### src/rtl/pc_seq_if.sv
// pc_seq_if: bus bundle between a PC sequencer and whatever drives it.
// There is no valid/ready handshake on this bus. enable is a qualifier
// sampled on every rising clock edge: when it is high the sequencer consumes
// pc_src/offset/target/call in that cycle, and there is no backpressure.
// q and the RAS status flags are registered outputs that change one clock
// after the inputs that caused the change.
interface pc_seq_if #(
  parameter int WIDTH = 32
);
  logic             enable;
  logic [1:0]       pc_src;
  logic [WIDTH-1:0] offset;
  logic [WIDTH-1:0] target;
  logic             call;
  logic [WIDTH-1:0] q;
  logic             ras_empty;
  logic             ras_full;
  logic             ras_err;
  logic             misalign;

  modport master (
    output enable, pc_src, offset, target, call,
    input  q, ras_empty, ras_full, ras_err, misalign
  );

  modport slave (
    input  enable, pc_src, offset, target, call,
    output q, ras_empty, ras_full, ras_err, misalign
  );
endinterface

### src/rtl/pc_seq.sv
// pc_seq: program counter sequencer with optional return-address stack.
// Next PC is sequential, PC-relative branch, absolute jump or return.
// Optional feature macro: PC_SEQ_RAS_EN enables the return-address stack.
// Without it, return behaves as a jump to target and call is ignored.
module pc_seq #(
  parameter int               WIDTH        = 32,
  parameter logic [WIDTH-1:0] RESET_VECTOR = '0,
  parameter int               INC          = 4,
  parameter int               RAS_DEPTH    = 4
) (
  input logic    Clk,
  input logic    Rst,
  pc_seq_if.slave bus
);

  localparam logic [WIDTH-1:0] INC_W    = WIDTH'(INC);
  localparam logic [WIDTH-1:0] LOW_MASK = WIDTH'(INC - 1);

  logic [WIDTH-1:0] q_q, q_d;
  logic             misalign_q, misalign_d;
  logic [WIDTH-1:0] seq_pc;
  logic [WIDTH-1:0] next_raw;
  logic             is_ret;

  assign seq_pc = q_q + INC_W;
  assign is_ret = (bus.pc_src == 2'b11);

`ifdef PC_SEQ_RAS_EN
  localparam int PTR_W = (RAS_DEPTH > 1) ? $clog2(RAS_DEPTH) : 1;
  localparam int CNT_W = $clog2(RAS_DEPTH + 1);
  localparam logic [PTR_W-1:0] PTR_LAST = PTR_W'(RAS_DEPTH - 1);
  localparam logic [CNT_W-1:0] CNT_FULL = CNT_W'(RAS_DEPTH);

  // Circular storage: ptr_q indexes the top entry; pushes past the end wrap
  // onto the oldest entry, which is exactly the overflow-overwrite behaviour.
  logic [WIDTH-1:0] ras_mem_q [RAS_DEPTH];
  logic [PTR_W-1:0] ptr_q, ptr_d;
  logic [CNT_W-1:0] cnt_q, cnt_d;
  logic             err_q, err_d;
  logic [PTR_W-1:0] ptr_inc, ptr_dec;
  logic             ras_we;
  logic [PTR_W-1:0] ras_wa;
  logic [WIDTH-1:0] ras_top;
  logic             empty_w, full_w;

  assign ptr_inc = (ptr_q == PTR_LAST) ? '0 : ptr_q + 1'b1;
  assign ptr_dec = (ptr_q == '0) ? PTR_LAST : ptr_q - 1'b1;
  assign ras_top = ras_mem_q[ptr_q];
  assign empty_w = (cnt_q == '0);
  assign full_w  = (cnt_q == CNT_FULL);
`else
  logic unused_call;
  assign unused_call = bus.call;
`endif

  // Next-PC select, alignment, misalign flag and RAS push/pop bookkeeping.
  always_comb begin
    q_d        = q_q;
    misalign_d = 1'b0;
    next_raw   = seq_pc;
`ifdef PC_SEQ_RAS_EN
    ptr_d  = ptr_q;
    cnt_d  = cnt_q;
    err_d  = err_q;
    ras_we = 1'b0;
    ras_wa = ptr_q;
`endif
    if (bus.enable) begin
      unique case (bus.pc_src)
        2'b00: next_raw = seq_pc;
        2'b01: next_raw = q_q + bus.offset;
        2'b10: next_raw = bus.target;
        default: begin
`ifdef PC_SEQ_RAS_EN
          // An empty stack cannot supply a return address: fall through.
          next_raw = empty_w ? seq_pc : ras_top;
`else
          next_raw = bus.target;
`endif
        end
      endcase
`ifdef PC_SEQ_RAS_EN
      if (is_ret && bus.call) begin
        // Return and call together: top is consumed then replaced in place.
        if (empty_w) begin
          ptr_d  = ptr_inc;
          ras_wa = ptr_inc;
          cnt_d  = CNT_W'(1);
          err_d  = 1'b1;
        end else begin
          ras_wa = ptr_q;
        end
        ras_we = 1'b1;
      end else if (is_ret) begin
        if (empty_w) begin
          err_d = 1'b1;
        end else begin
          ptr_d = ptr_dec;
          cnt_d = cnt_q - 1'b1;
        end
      end else if (bus.call) begin
        ptr_d  = ptr_inc;
        ras_wa = ptr_inc;
        ras_we = 1'b1;
        if (full_w) begin
          err_d = 1'b1;
        end else begin
          cnt_d = cnt_q + 1'b1;
        end
      end
`endif
      q_d        = next_raw & ~LOW_MASK;
      misalign_d = |(next_raw & LOW_MASK);
    end
  end

  // State register with synchronous reset taking priority over everything.
  always_ff @(posedge Clk) begin
    if (Rst) begin
      q_q        <= RESET_VECTOR;
      misalign_q <= 1'b0;
`ifdef PC_SEQ_RAS_EN
      ptr_q      <= '0;
      cnt_q      <= '0;
      err_q      <= 1'b0;
`endif
    end else begin
      q_q        <= q_d;
      misalign_q <= misalign_d;
`ifdef PC_SEQ_RAS_EN
      ptr_q      <= ptr_d;
      cnt_q      <= cnt_d;
      err_q      <= err_d;
`endif
    end
  end

`ifdef PC_SEQ_RAS_EN
  // Return-address storage; contents are not cleared by reset.
  always_ff @(posedge Clk) begin
    if (!Rst && ras_we) begin
      ras_mem_q[ras_wa] <= seq_pc;
    end
  end

  assign bus.ras_empty = empty_w;
  assign bus.ras_full  = full_w;
  assign bus.ras_err   = err_q;
`else
  assign bus.ras_empty = 1'b1;
  assign bus.ras_full  = 1'b0;
  assign bus.ras_err   = 1'b0;
`endif

  assign bus.q        = q_q;
  assign bus.misalign = misalign_q;

endmodule

### src/flat_wrapper.sv
// flat-port wrapper written by rule: the top's interface ports become plain ports
module pc_seq_flat 
#(
  parameter int               WIDTH        = 32,
  parameter logic [WIDTH-1:0] RESET_VECTOR = '0,
  parameter int               INC          = 4,
  parameter int               RAS_DEPTH    = 4
)
  (Clk, Rst, bus_enable, bus_pc_src, bus_offset, bus_target, bus_call, bus_q, bus_ras_empty, bus_ras_full, bus_ras_err, bus_misalign);
  pc_seq_if #(.WIDTH(WIDTH)) bus_i ();
  input logic Clk;
  input logic Rst;
  input wire logic [$bits(bus_i.enable)-1:0] bus_enable;
  input wire logic [$bits(bus_i.pc_src)-1:0] bus_pc_src;
  input wire logic [$bits(bus_i.offset)-1:0] bus_offset;
  input wire logic [$bits(bus_i.target)-1:0] bus_target;
  input wire logic [$bits(bus_i.call)-1:0] bus_call;
  output wire logic [$bits(bus_i.q)-1:0] bus_q;
  output wire logic [$bits(bus_i.ras_empty)-1:0] bus_ras_empty;
  output wire logic [$bits(bus_i.ras_full)-1:0] bus_ras_full;
  output wire logic [$bits(bus_i.ras_err)-1:0] bus_ras_err;
  output wire logic [$bits(bus_i.misalign)-1:0] bus_misalign;
  assign bus_i.enable = bus_enable;
  assign bus_i.pc_src = bus_pc_src;
  assign bus_i.offset = bus_offset;
  assign bus_i.target = bus_target;
  assign bus_i.call = bus_call;
  assign bus_q = bus_i.q;
  assign bus_ras_empty = bus_i.ras_empty;
  assign bus_ras_full = bus_i.ras_full;
  assign bus_ras_err = bus_i.ras_err;
  assign bus_misalign = bus_i.misalign;
  pc_seq #(.WIDTH(WIDTH), .RESET_VECTOR(RESET_VECTOR), .INC(INC), .RAS_DEPTH(RAS_DEPTH)) u_core (.Clk(Clk), .Rst(Rst), .bus(bus_i));
endmodule
### config.mk
export PLATFORM = ihp-sg13g2
export DESIGN_NAME = pc_seq_flat
export DESIGN_NICKNAME = d
export VERILOG_FILES = /design/src/rtl/pc_seq_if.sv /design/src/rtl/pc_seq.sv /design/src/flat_wrapper.sv
export SDC_FILE = /design/constraint.sdc
export NUM_CORES = 1
export LEC_CHECK = 0
export BUFFER_PORTS_ARGS = -buffer_cell sg13g2_buf_2
export CORE_ASPECT_RATIO = 1.25
export CORE_MARGIN = 20
export CORE_UTILIZATION = 45
export CTS_CLUSTER_DIAMETER = 100
export DETAILED_ROUTE_END_ITERATION = 6
export HOLD_SLACK_MARGIN = 0.02
export PLACE_DENSITY = 0.65
export RECOVER_POWER = 25
export SLEW_MARGIN = 20
export SYNTH_ARGS = -nofsm -noshare
export SYNTH_HDL_FRONTEND = slang
export SYNTH_SLANG_ARGS = --single-unit
export TNS_END_PERCENT = 30
### constraint.sdc
create_clock -name Clk -period 3.1 [get_ports Clk]
set_input_delay 0.31 -clock Clk [delete_from_list [all_inputs] [get_ports Clk]]
set_output_delay 0.31 -clock Clk [all_outputs]
set_load 0.01 [all_outputs]
After elaboration in Yosys (flattened, before gate mapping)
Index checks and enable logic that the tools add are counted.

Register bits: 31. Input port bits: 70. Output and inout port bits: 36.

Add/subtract/negate cells: 2. Equal/unequal tests: 1. Mux-type cells: 2. Bitwise logic cells: 1. Reduce and logical (&&, ||, !) cells: 3.

Operator list (count): case mux 32 bit (2 select lines) (1); adder 32 x 3 -> 32 bit, second input constant (1); adder 32 bit (1); two-way mux 32 bit (1); OR reduction 2 bit (2); equality test 2 x 1 -> 1 bit, second input constant (1); zero test 2 bit (1); NOT 1 bit (1).

Longest topological paths before layout
Gate-level depths: netlist of run 1.

Depth in word-level cells: 4. Depth in mapped cells: 18.

Least setup slack after synthesis of run 1
OpenSTA, ideal clock, no wires.

Kind: in2reg. Start: input port bus_pc_src[0]. End: register u_core.q_q[30] (netlist: u_core.bus.q[30]). Arrival time: 2.153 ns. Required time: 2.974 ns. Slack: 0.821 ns. Stages: 17. Buffers on the path: 4. Cell sequence: buf_8 nor2b_2 buf_8 nand3_1 buf_2 nand3_1 a21o_2 nand4_1 a221oi_1 buf_2 o21ai_1 a221oi_1 o21ai_1 and4_1 a221oi_1 mux2_1 a21oi_1.

Word-level cells in the longest chain between the ends: 3. Elaborated cells between the ends (all ways): 4. Classes of those cells: eq/ne (1); mux (2); reduce/logical (1).

RTL lines: start, declared (line flat_wrapper.sv:14) `input wire logic [$bits(bus_i.pc_src)-1:0] bus_pc_src;`; equality test 2 x 1 -> 1 bit / zero test 2 bit (equally long branches) (line pc_seq.sv:69) `unique case (bus.pc_src)`; case mux 32 bit (2 select lines) * (line pc_seq.sv:69); two-way mux 32 bit * (line pc_seq.sv:68) `if (bus.enable) begin`; end signal, assigned (line pc_seq.sv:128) `q_q <= q_d;`; end, declared (line pc_seq.sv:19) `logic [WIDTH-1:0] q_q, q_d;`.

Mark *: on every way between the ends. The rest lies on a longest branch, timed or not. The select of a mux whose other input is x is not followed. A chain may end at the register's enable or synchronous reset.

Final worst setup path of run 1
Ends and elaborated chain as after synthesis.

==> results.md, run 1 <==
- Slew Viols, Final: 0
- Hold Crit Class: register to register
- RSZ-0062 raised after global routing: no
- DR WL Metal4: 922 um
- Metal2 wire length: between 10000 and 15000 um
- Worst slew pin tran: a little over 0.4 ns
- Worst R2R End: u_core.bus.q[30]$_SDFFE_PP0P_
- Fmax: 363 MHz
- CORE AREA: ~17000 um^2
- Wire length on Metal3: 9010 um
- PostCTS Resize Cnt: 0
- Design Power: 0.00127 W
- Placed insts: 853
- GR Overflow Total: 0
- Antenna violations before repair: 0
- Crit path launch: bus_pc_src[0]
- Remaining DRCs: 0
- H-Tree Depth: 3
- Worst reg2reg path depth: 13
- Crit path DAT: 2.80 ns
- Sequential element share of the synthesized area: a little under a fifth
- Synth Warn #: 1
- Cts hold-fix bufs: 0
- I/O Buffers: 99
- DRT Pass-1 Iters: 4
- Mean post-synth cell area: 11.0 um^2
- Worst-case hold path end point: u_core.bus.q[25]$_SDFFE_PP0P_
- CP Max Fanout: 8
- Hold Vio Cnt, Final: 0
- Hold Path Origin: u_core.bus.q[25]$_SDFFE_PP0P_
- FILL cells: 1126
- Clock sinks: 31
- Via count: 5298
- Pin count of the biggest net entering global routing: 9
- CP Capture Type: register
- Worst-path cell chain: buf_2, nor2b_2, buf_2, buf_1, nand2_1, a22oi_1, nand4_1, a221oi_1, o21ai_1, a221oi_1, o21ai_1, and4_1, a221oi_1, mux2_1, a21oi_1
- Setup TNS: 0 ns
- Crit-path max cell delay: 0.41 ns
- Final hold slack: ~0.35 ns
- Total CTS buffers: 9
- GRT Total Usage: 9.19%
- Post-Syn Instances: 731
- R2R Setup Slk: 0.55 ns
- Number of global-route vias before repair: a little over 5000
- Run status: completed
- Multi-input gate area: 5610 um^2
- Max VDD drop: 2.33 mV
- Initial Util: 47.1%
- Routed len/inst: 23.8 um
- Pins over their fanout limit: 0
- Row cnt: 38
- Die Span X: between 150 and 200 um
- Fin nets: 934
- Clock root cell: buf_8
- First-pass GRT wire length: 32500 um
- Setup violations, final: 0
- Post-route ant nets: 0
- Final GP Congestion: 0.545
- Well tap count: 0
- Synthesized area: about 8000 um^2
- Number of synthesized register bits: 31
- Worst-Skew Late Latency: 0.17 ns
- Critical path class: primary input to register
- CP max-delay cell: a221oi_1
- Clock Path Buffers: 2
- Final Critical Period: 2.76 ns
- Synth-to-layout area growth: 14.5%
- Share of cells above drive strength 1: 11.5%
- FF/Latch Area: 1520 um^2
- I/O pins: 106
- Crit Reg-Reg Startpoint: u_core.bus.q[17]$_SDFFE_PP0P_
- Final Cycle Share: 88.9%
- Initial drt markers: 328
- Vias per cell: 6.14
- Setup Skew: about 0.0049 ns
- Power per Cell Area: 137 nW/um^2
- CP top delay family: compound AO/OA/AOI/OAI gates
- CP bufs+invs: 3
- Hold Path Depth: 2
- Launching element type of the critical path: primary input
- Worst endpoint required time: 3.14 ns
- P_leak: 511 nW
- Post-route insts no fill: 863
- Die area: 30200 um^2
- Post-route cell area: 9210 um^2
- Yosys cell types: 35
- Ys flop type: dfrbpq_1
- Max Cap Viol: 0
- Clock transition at path regs: 0.03 ns
- CP most frequent cell: a221oi_1
- Chip Height: 190 um
- Antenna diodes: 0
- Placement Cell Area: 9020 um^2
- CTS tree: built
- Max_slew headroom: 83.5%
- Post-DP HPWL: ~17000 um
- Total Wirelength: 20500 um
- Post-CTS Setup Bufs: 0
## cells in the mapped netlist (3+ instances only)
master	count	area [um^2]
xnor2_1	24	348
xor2_1	15	218
o21ai_1	104	943
nor3_1	16	145
dfrbpq_1	31	1520
nor2_1	72	523
nor2b_1	32	290
buf_1	67	486
a221oi_1	15	218
and3_1	7	88.9
buf_2	11	99.8
inv_1	39	212
or2_1	12	109
nand4_1	7	76.2
nor4_1	5	54.4
a21oi_1	53	481
a21o_1	10	127
a22oi_1	54	586
or3_1	3	38.1
and2_1	25	227
nand2_1	55	399
nand3b_1	4	50.8
nand3_1	27	245
buf_8	4	94.3
mux2_1	8	145
nand2b_1	20	181
## logic make-up (layout without fill, tap and decap cells)
group | count (synthesis) | after routing | share of synthesized area [%]
simple gates | 290 | 290 | 31.0
compound gates | 239 | 239 | 29.8
buf+inv | 122 | 220 | 11.3
xor+xnor | 39 | 39 | 7.04
flops | 31 | 31 | 18.9
mux | 8 | 8 | 1.80
other cells | 2 | 36 | 0.180
## per-stage QoR
step / setup slack, ns / utilization, %
4_1_cts: 0.385 / 54.0
6_report: 0.344 / 53.9
5_1_grt: 0.0780 / 53.9
3_5_place_dp: 0.204 / 52.8
3_3_place_gp: 0.288 / 52.8
2_1_floorplan: 0.821 / -
## worst min-delay path: cells and delay by family (launching register included)
family	cells	cell delay [ns]
AOI/OAI and AO/OA	1	0.06
DFF	1	0.20
and+or+nand+nor	1	0.05
## state kept, by name (all words and copies together) (netlist names)
register and flops:
u_core.bus.misalign 1, u_core.bus.q 30
## layout make-up
| type | instances | area share, % |
|---|---|---|
| sequential | 31 | 16.5 |
| clock inverter | 1 | 0.0591 |
| timing repair buffer | 171 | 15.1 |
| multi-input combinational | 576 | 60.9 |
| tie | 36 | 2.84 |
| clock buffer | 9 | 2.30 |
| inverter | 39 | 2.30 |
## placed cells by master (no fill, tap or decap), drive strengths merged, types with 15 or more instances in the layout
cell type  count
and2          25
xor2          15
nand2         55
nor2b         33
a22oi         54
inv           40
xnor2         24
o21ai        104
tiehi         32
dfrbpq        31
nand2b        20
nor3          16
a221oi        15
nand3         27
buf          180
nor2          73
a21oi         55
## how the worst max path moves through the flow
stage,to,slack (ns),depth (start not counted)
2_1_floorplan,u_core.bus.q[30]$_SDFFE_PP0P_,0.82,17
3_3_place_gp,u_core.bus.q[30]$_SDFFE_PP0P_,0.29,15
3_5_place_dp,u_core.bus.q[30]$_SDFFE_PP0P_,0.20,15
4_1_cts,u_core.bus.q[30]$_SDFFE_PP0P_,0.38,15
5_1_grt,u_core.bus.q[30]$_SDFFE_PP0P_,0.08,15
6_report,u_core.bus.q[30]$_SDFFE_PP0P_,0.34,15
## routing by layer
metal   up-vias  track usage (%)  share of wire, %
Metal5        -                0                 0
Metal2     2339             23.6                52
Metal1     2764                -                 -
Metal4        0            0.225               4.5
Metal3      195             14.1                44
## power breakdown
group	internal [W]	switching (W)	total, W
Combinational	0.000138	0.000188	0.000326
Clock	0.000214	0.000131	0.000345
Sequential	0.000573	0.0000219	0.000595
(Power assumes the default switching activity.)
==> run 2: changes to the inputs <==
--- a/config.mk
+++ b/config.mk
@@ -8,11 +8,11 @@
 export BUFFER_PORTS_ARGS = -buffer_cell sg13g2_buf_2
 export CORE_ASPECT_RATIO = 1.25
 export CORE_MARGIN = 20
-export CORE_UTILIZATION = 45
+export CORE_UTILIZATION = 50
 export CTS_CLUSTER_DIAMETER = 100
 export DETAILED_ROUTE_END_ITERATION = 6
 export HOLD_SLACK_MARGIN = 0.02
-export PLACE_DENSITY = 0.65
+export PLACE_DENSITY = 0.72
 export RECOVER_POWER = 25
 export SLEW_MARGIN = 20
 export SYNTH_ARGS = -nofsm -noshare
==> results.md, run 2 (same netlist as run 1, synthesis figures left out) <==
- Hold Vio Cnt, Final: 0
- CTS tree: built
- Clock root cell: buf_4
- Vias per cell: 6.31
- Post-CTS Setup Bufs: 0
- DR WL Metal4: 1090 um
- Post-route insts no fill: 863
- Cts hold-fix bufs: 0
- Pin count of the biggest net entering global routing: 9
- Max FFs per register: 30
- Most common cell after layout, fill and taps aside: o21ai_1
- Total CTS buffers: 9
- CP Capture Type: register
- Number of global-route vias before repair: 5102
- Sw power: 0.000321 W
- Wire length on Metal3: 8570 um
- Clock sinks: 31
- Max Cap Viol: 0
- GR Overflow Total: 0
- Share of cells above drive strength 1: a little under an eighth
- Part of the power in registers: 52.0%
- CP max-delay cell: a221oi_1
- Setup violations, final: 0
- Total Wirelength: 20100 um
- First-pass GRT wire length: about 32000 um
- FILL cells: 943
- Post-DP HPWL: between 15000 and 20000 um
- Fin nets: 934
- Final Cycle Share: a little under nine tenths
- Pins over their fanout limit: 0
- Die Span X: 153 um
- Antenna violations before repair: 0
- I/O pins: 106
- Slew Viols, Final: 0
- I/O Buffers: 99
- Most frequent cells in the layout: o21ai_1 (104), buf_2 (86), buf_1 (85), nor2_1 (72), nand2_1 (55)
- Top layer in use: Metal4
- Internal: 0.000816 W
- Clk pwr share: 19.2%
- Clock Path Buffers: 2
- Fmax: 374 MHz
- Die area: 27900 um^2
- Worst-path cell chain: buf_2, nor2b_2, buf_1, nand3_1, nand3_1, a21o_2, nand4_1, a221oi_1, o21ai_1, a221oi_1, o21ai_1, and4_1, a221oi_1, mux2_1, a21oi_1
- Max VDD drop: 2.09 mV
- Initial drt markers: 393
- Max_slew headroom: between 80 and 90%
- RSZ-0062 raised after global routing: no
- Remaining DRCs: 0
- Metal2 wire length: 10500 um
- Antenna diodes: 0
- CORE AREA: 15400 um^2
- Chip Height: 182 um
- DRT Pass-1 Iters: 4
- CP Max Fanout: 6
- CP most frequent cell: a221oi_1
- Via count: 5447
- Worst slack, placed: 0.243 ns
- Comb pwr share: 28.9%
- Power per Cell Area: 125 nW/um^2
- Post-route ant nets: 0
- H-Tree Depth: 3
- Final core utilization: 59.2%
- Sw Ratio: between 20% and 30%
- Final Critical Period: 2.68 ns
- Crit path DAT: 2.78 ns
- PostCTS Resize Cnt: 0
- Critical path class: primary input to register
- Worst slew pin tran: 0.375 ns
- Crit-path max cell delay: 0.39 ns
- Worst endpoint required time: 3.21 ns
- Run status: completed
- Clock transition at path regs: 0.04 ns
- Hold Crit Class: primary input to register
- GRT Total Usage: slightly below 10%
- Setup Skew: 0.00819 ns
- Placed insts: 853
- Final GP Congestion: roughly 0.53
- Worst-Skew Late Latency: about 0.24 ns
- Initial Util: 52.2%
- Row cnt: 36
- Setup slack after layout: ~0.42 ns
- Synth-to-layout area growth: 13.5%
- Routed len/inst: 23.3 um
- Setup TNS: 0 ns
- Well tap count: 0
- Launching element type of the critical path: primary input
- P_leak: between 400 and 500 nW
run 2: layer usage:
layer   vias to the layer above  GRT usage, %
Metal3                      231          14.5
Metal4                        0         0.309
Metal5                        -             0
Metal2                     2457          25.6
Metal1                     2759             -
run 2: path summary, 6_finish.rpt:
kind	startpoint	to	slack (ns)	depth (start not counted)
max	bus_pc_src[0]	u_core.bus.q[30]$_SDFFE_PP0P_	0.42	15
min	Rst	u_core.bus.q[26]$_SDFFE_PP0P_	0.27	2
max reg2reg	u_core.bus.q[15]$_SDFFE_PP0P_	u_core.bus.q[30]$_SDFFE_PP0P_	0.52	14
min reg2reg	u_core.bus.q[24]$_SDFFE_PP0P_	u_core.bus.q[24]$_SDFFE_PP0P_	0.34	2
run 2: cell type report:
| class | instances | area, um^2 | area share [%] |
|---|---|---|---|
| multi-input combinational | 576 | 5610 | 61.4 |
| clock buffer | 9 | 131 | 1.43 |
| sequential | 31 | 1520 | 16.6 |
| inverter | 39 | 212 | 2.32 |
| clock inverter | 1 | 5.44 | 0.0596 |
| tie | 36 | 261 | 2.86 |
| timing repair buffer | 171 | 1400 | 15.3 |
run 2: stage by stage:
step | area [um^2] | hold WS, ns | power, W
after floorplan | 8290 | 0.336 | 0.000826
after global placement | 9020 | 0.319 | 0.000912
after detailed placement | 9020 | 0.330 | 0.000924
after CTS | 9160 | 0.251 | 0.00115
after global routing | 9130 | 0.249 | 0.00121
final | 9130 | 0.270 | 0.00114
run 2: power groups by stage:
stage                     clock network, W  logic, W  registers (W)
final                             0.000218  0.000328       0.000591
after global routing              0.000247  0.000364       0.000594
after CTS                         0.000227  0.000327       0.000592
after detailed placement                 0  0.000326       0.000598
after global placement                   0  0.000316       0.000596
after floorplan                          0  0.000234       0.000592
run 2: critical path, delay by kind of cell:
| kind | cells | cell delay (ns) |
|---|---|---|
| muxes | 1 | 0.20 |
| and+or+nand+nor | 5 | 0.82 |
| buffers and inverters | 2 | 0.25 |
| AOI/OAI and AO/OA | 7 | 1.22 |
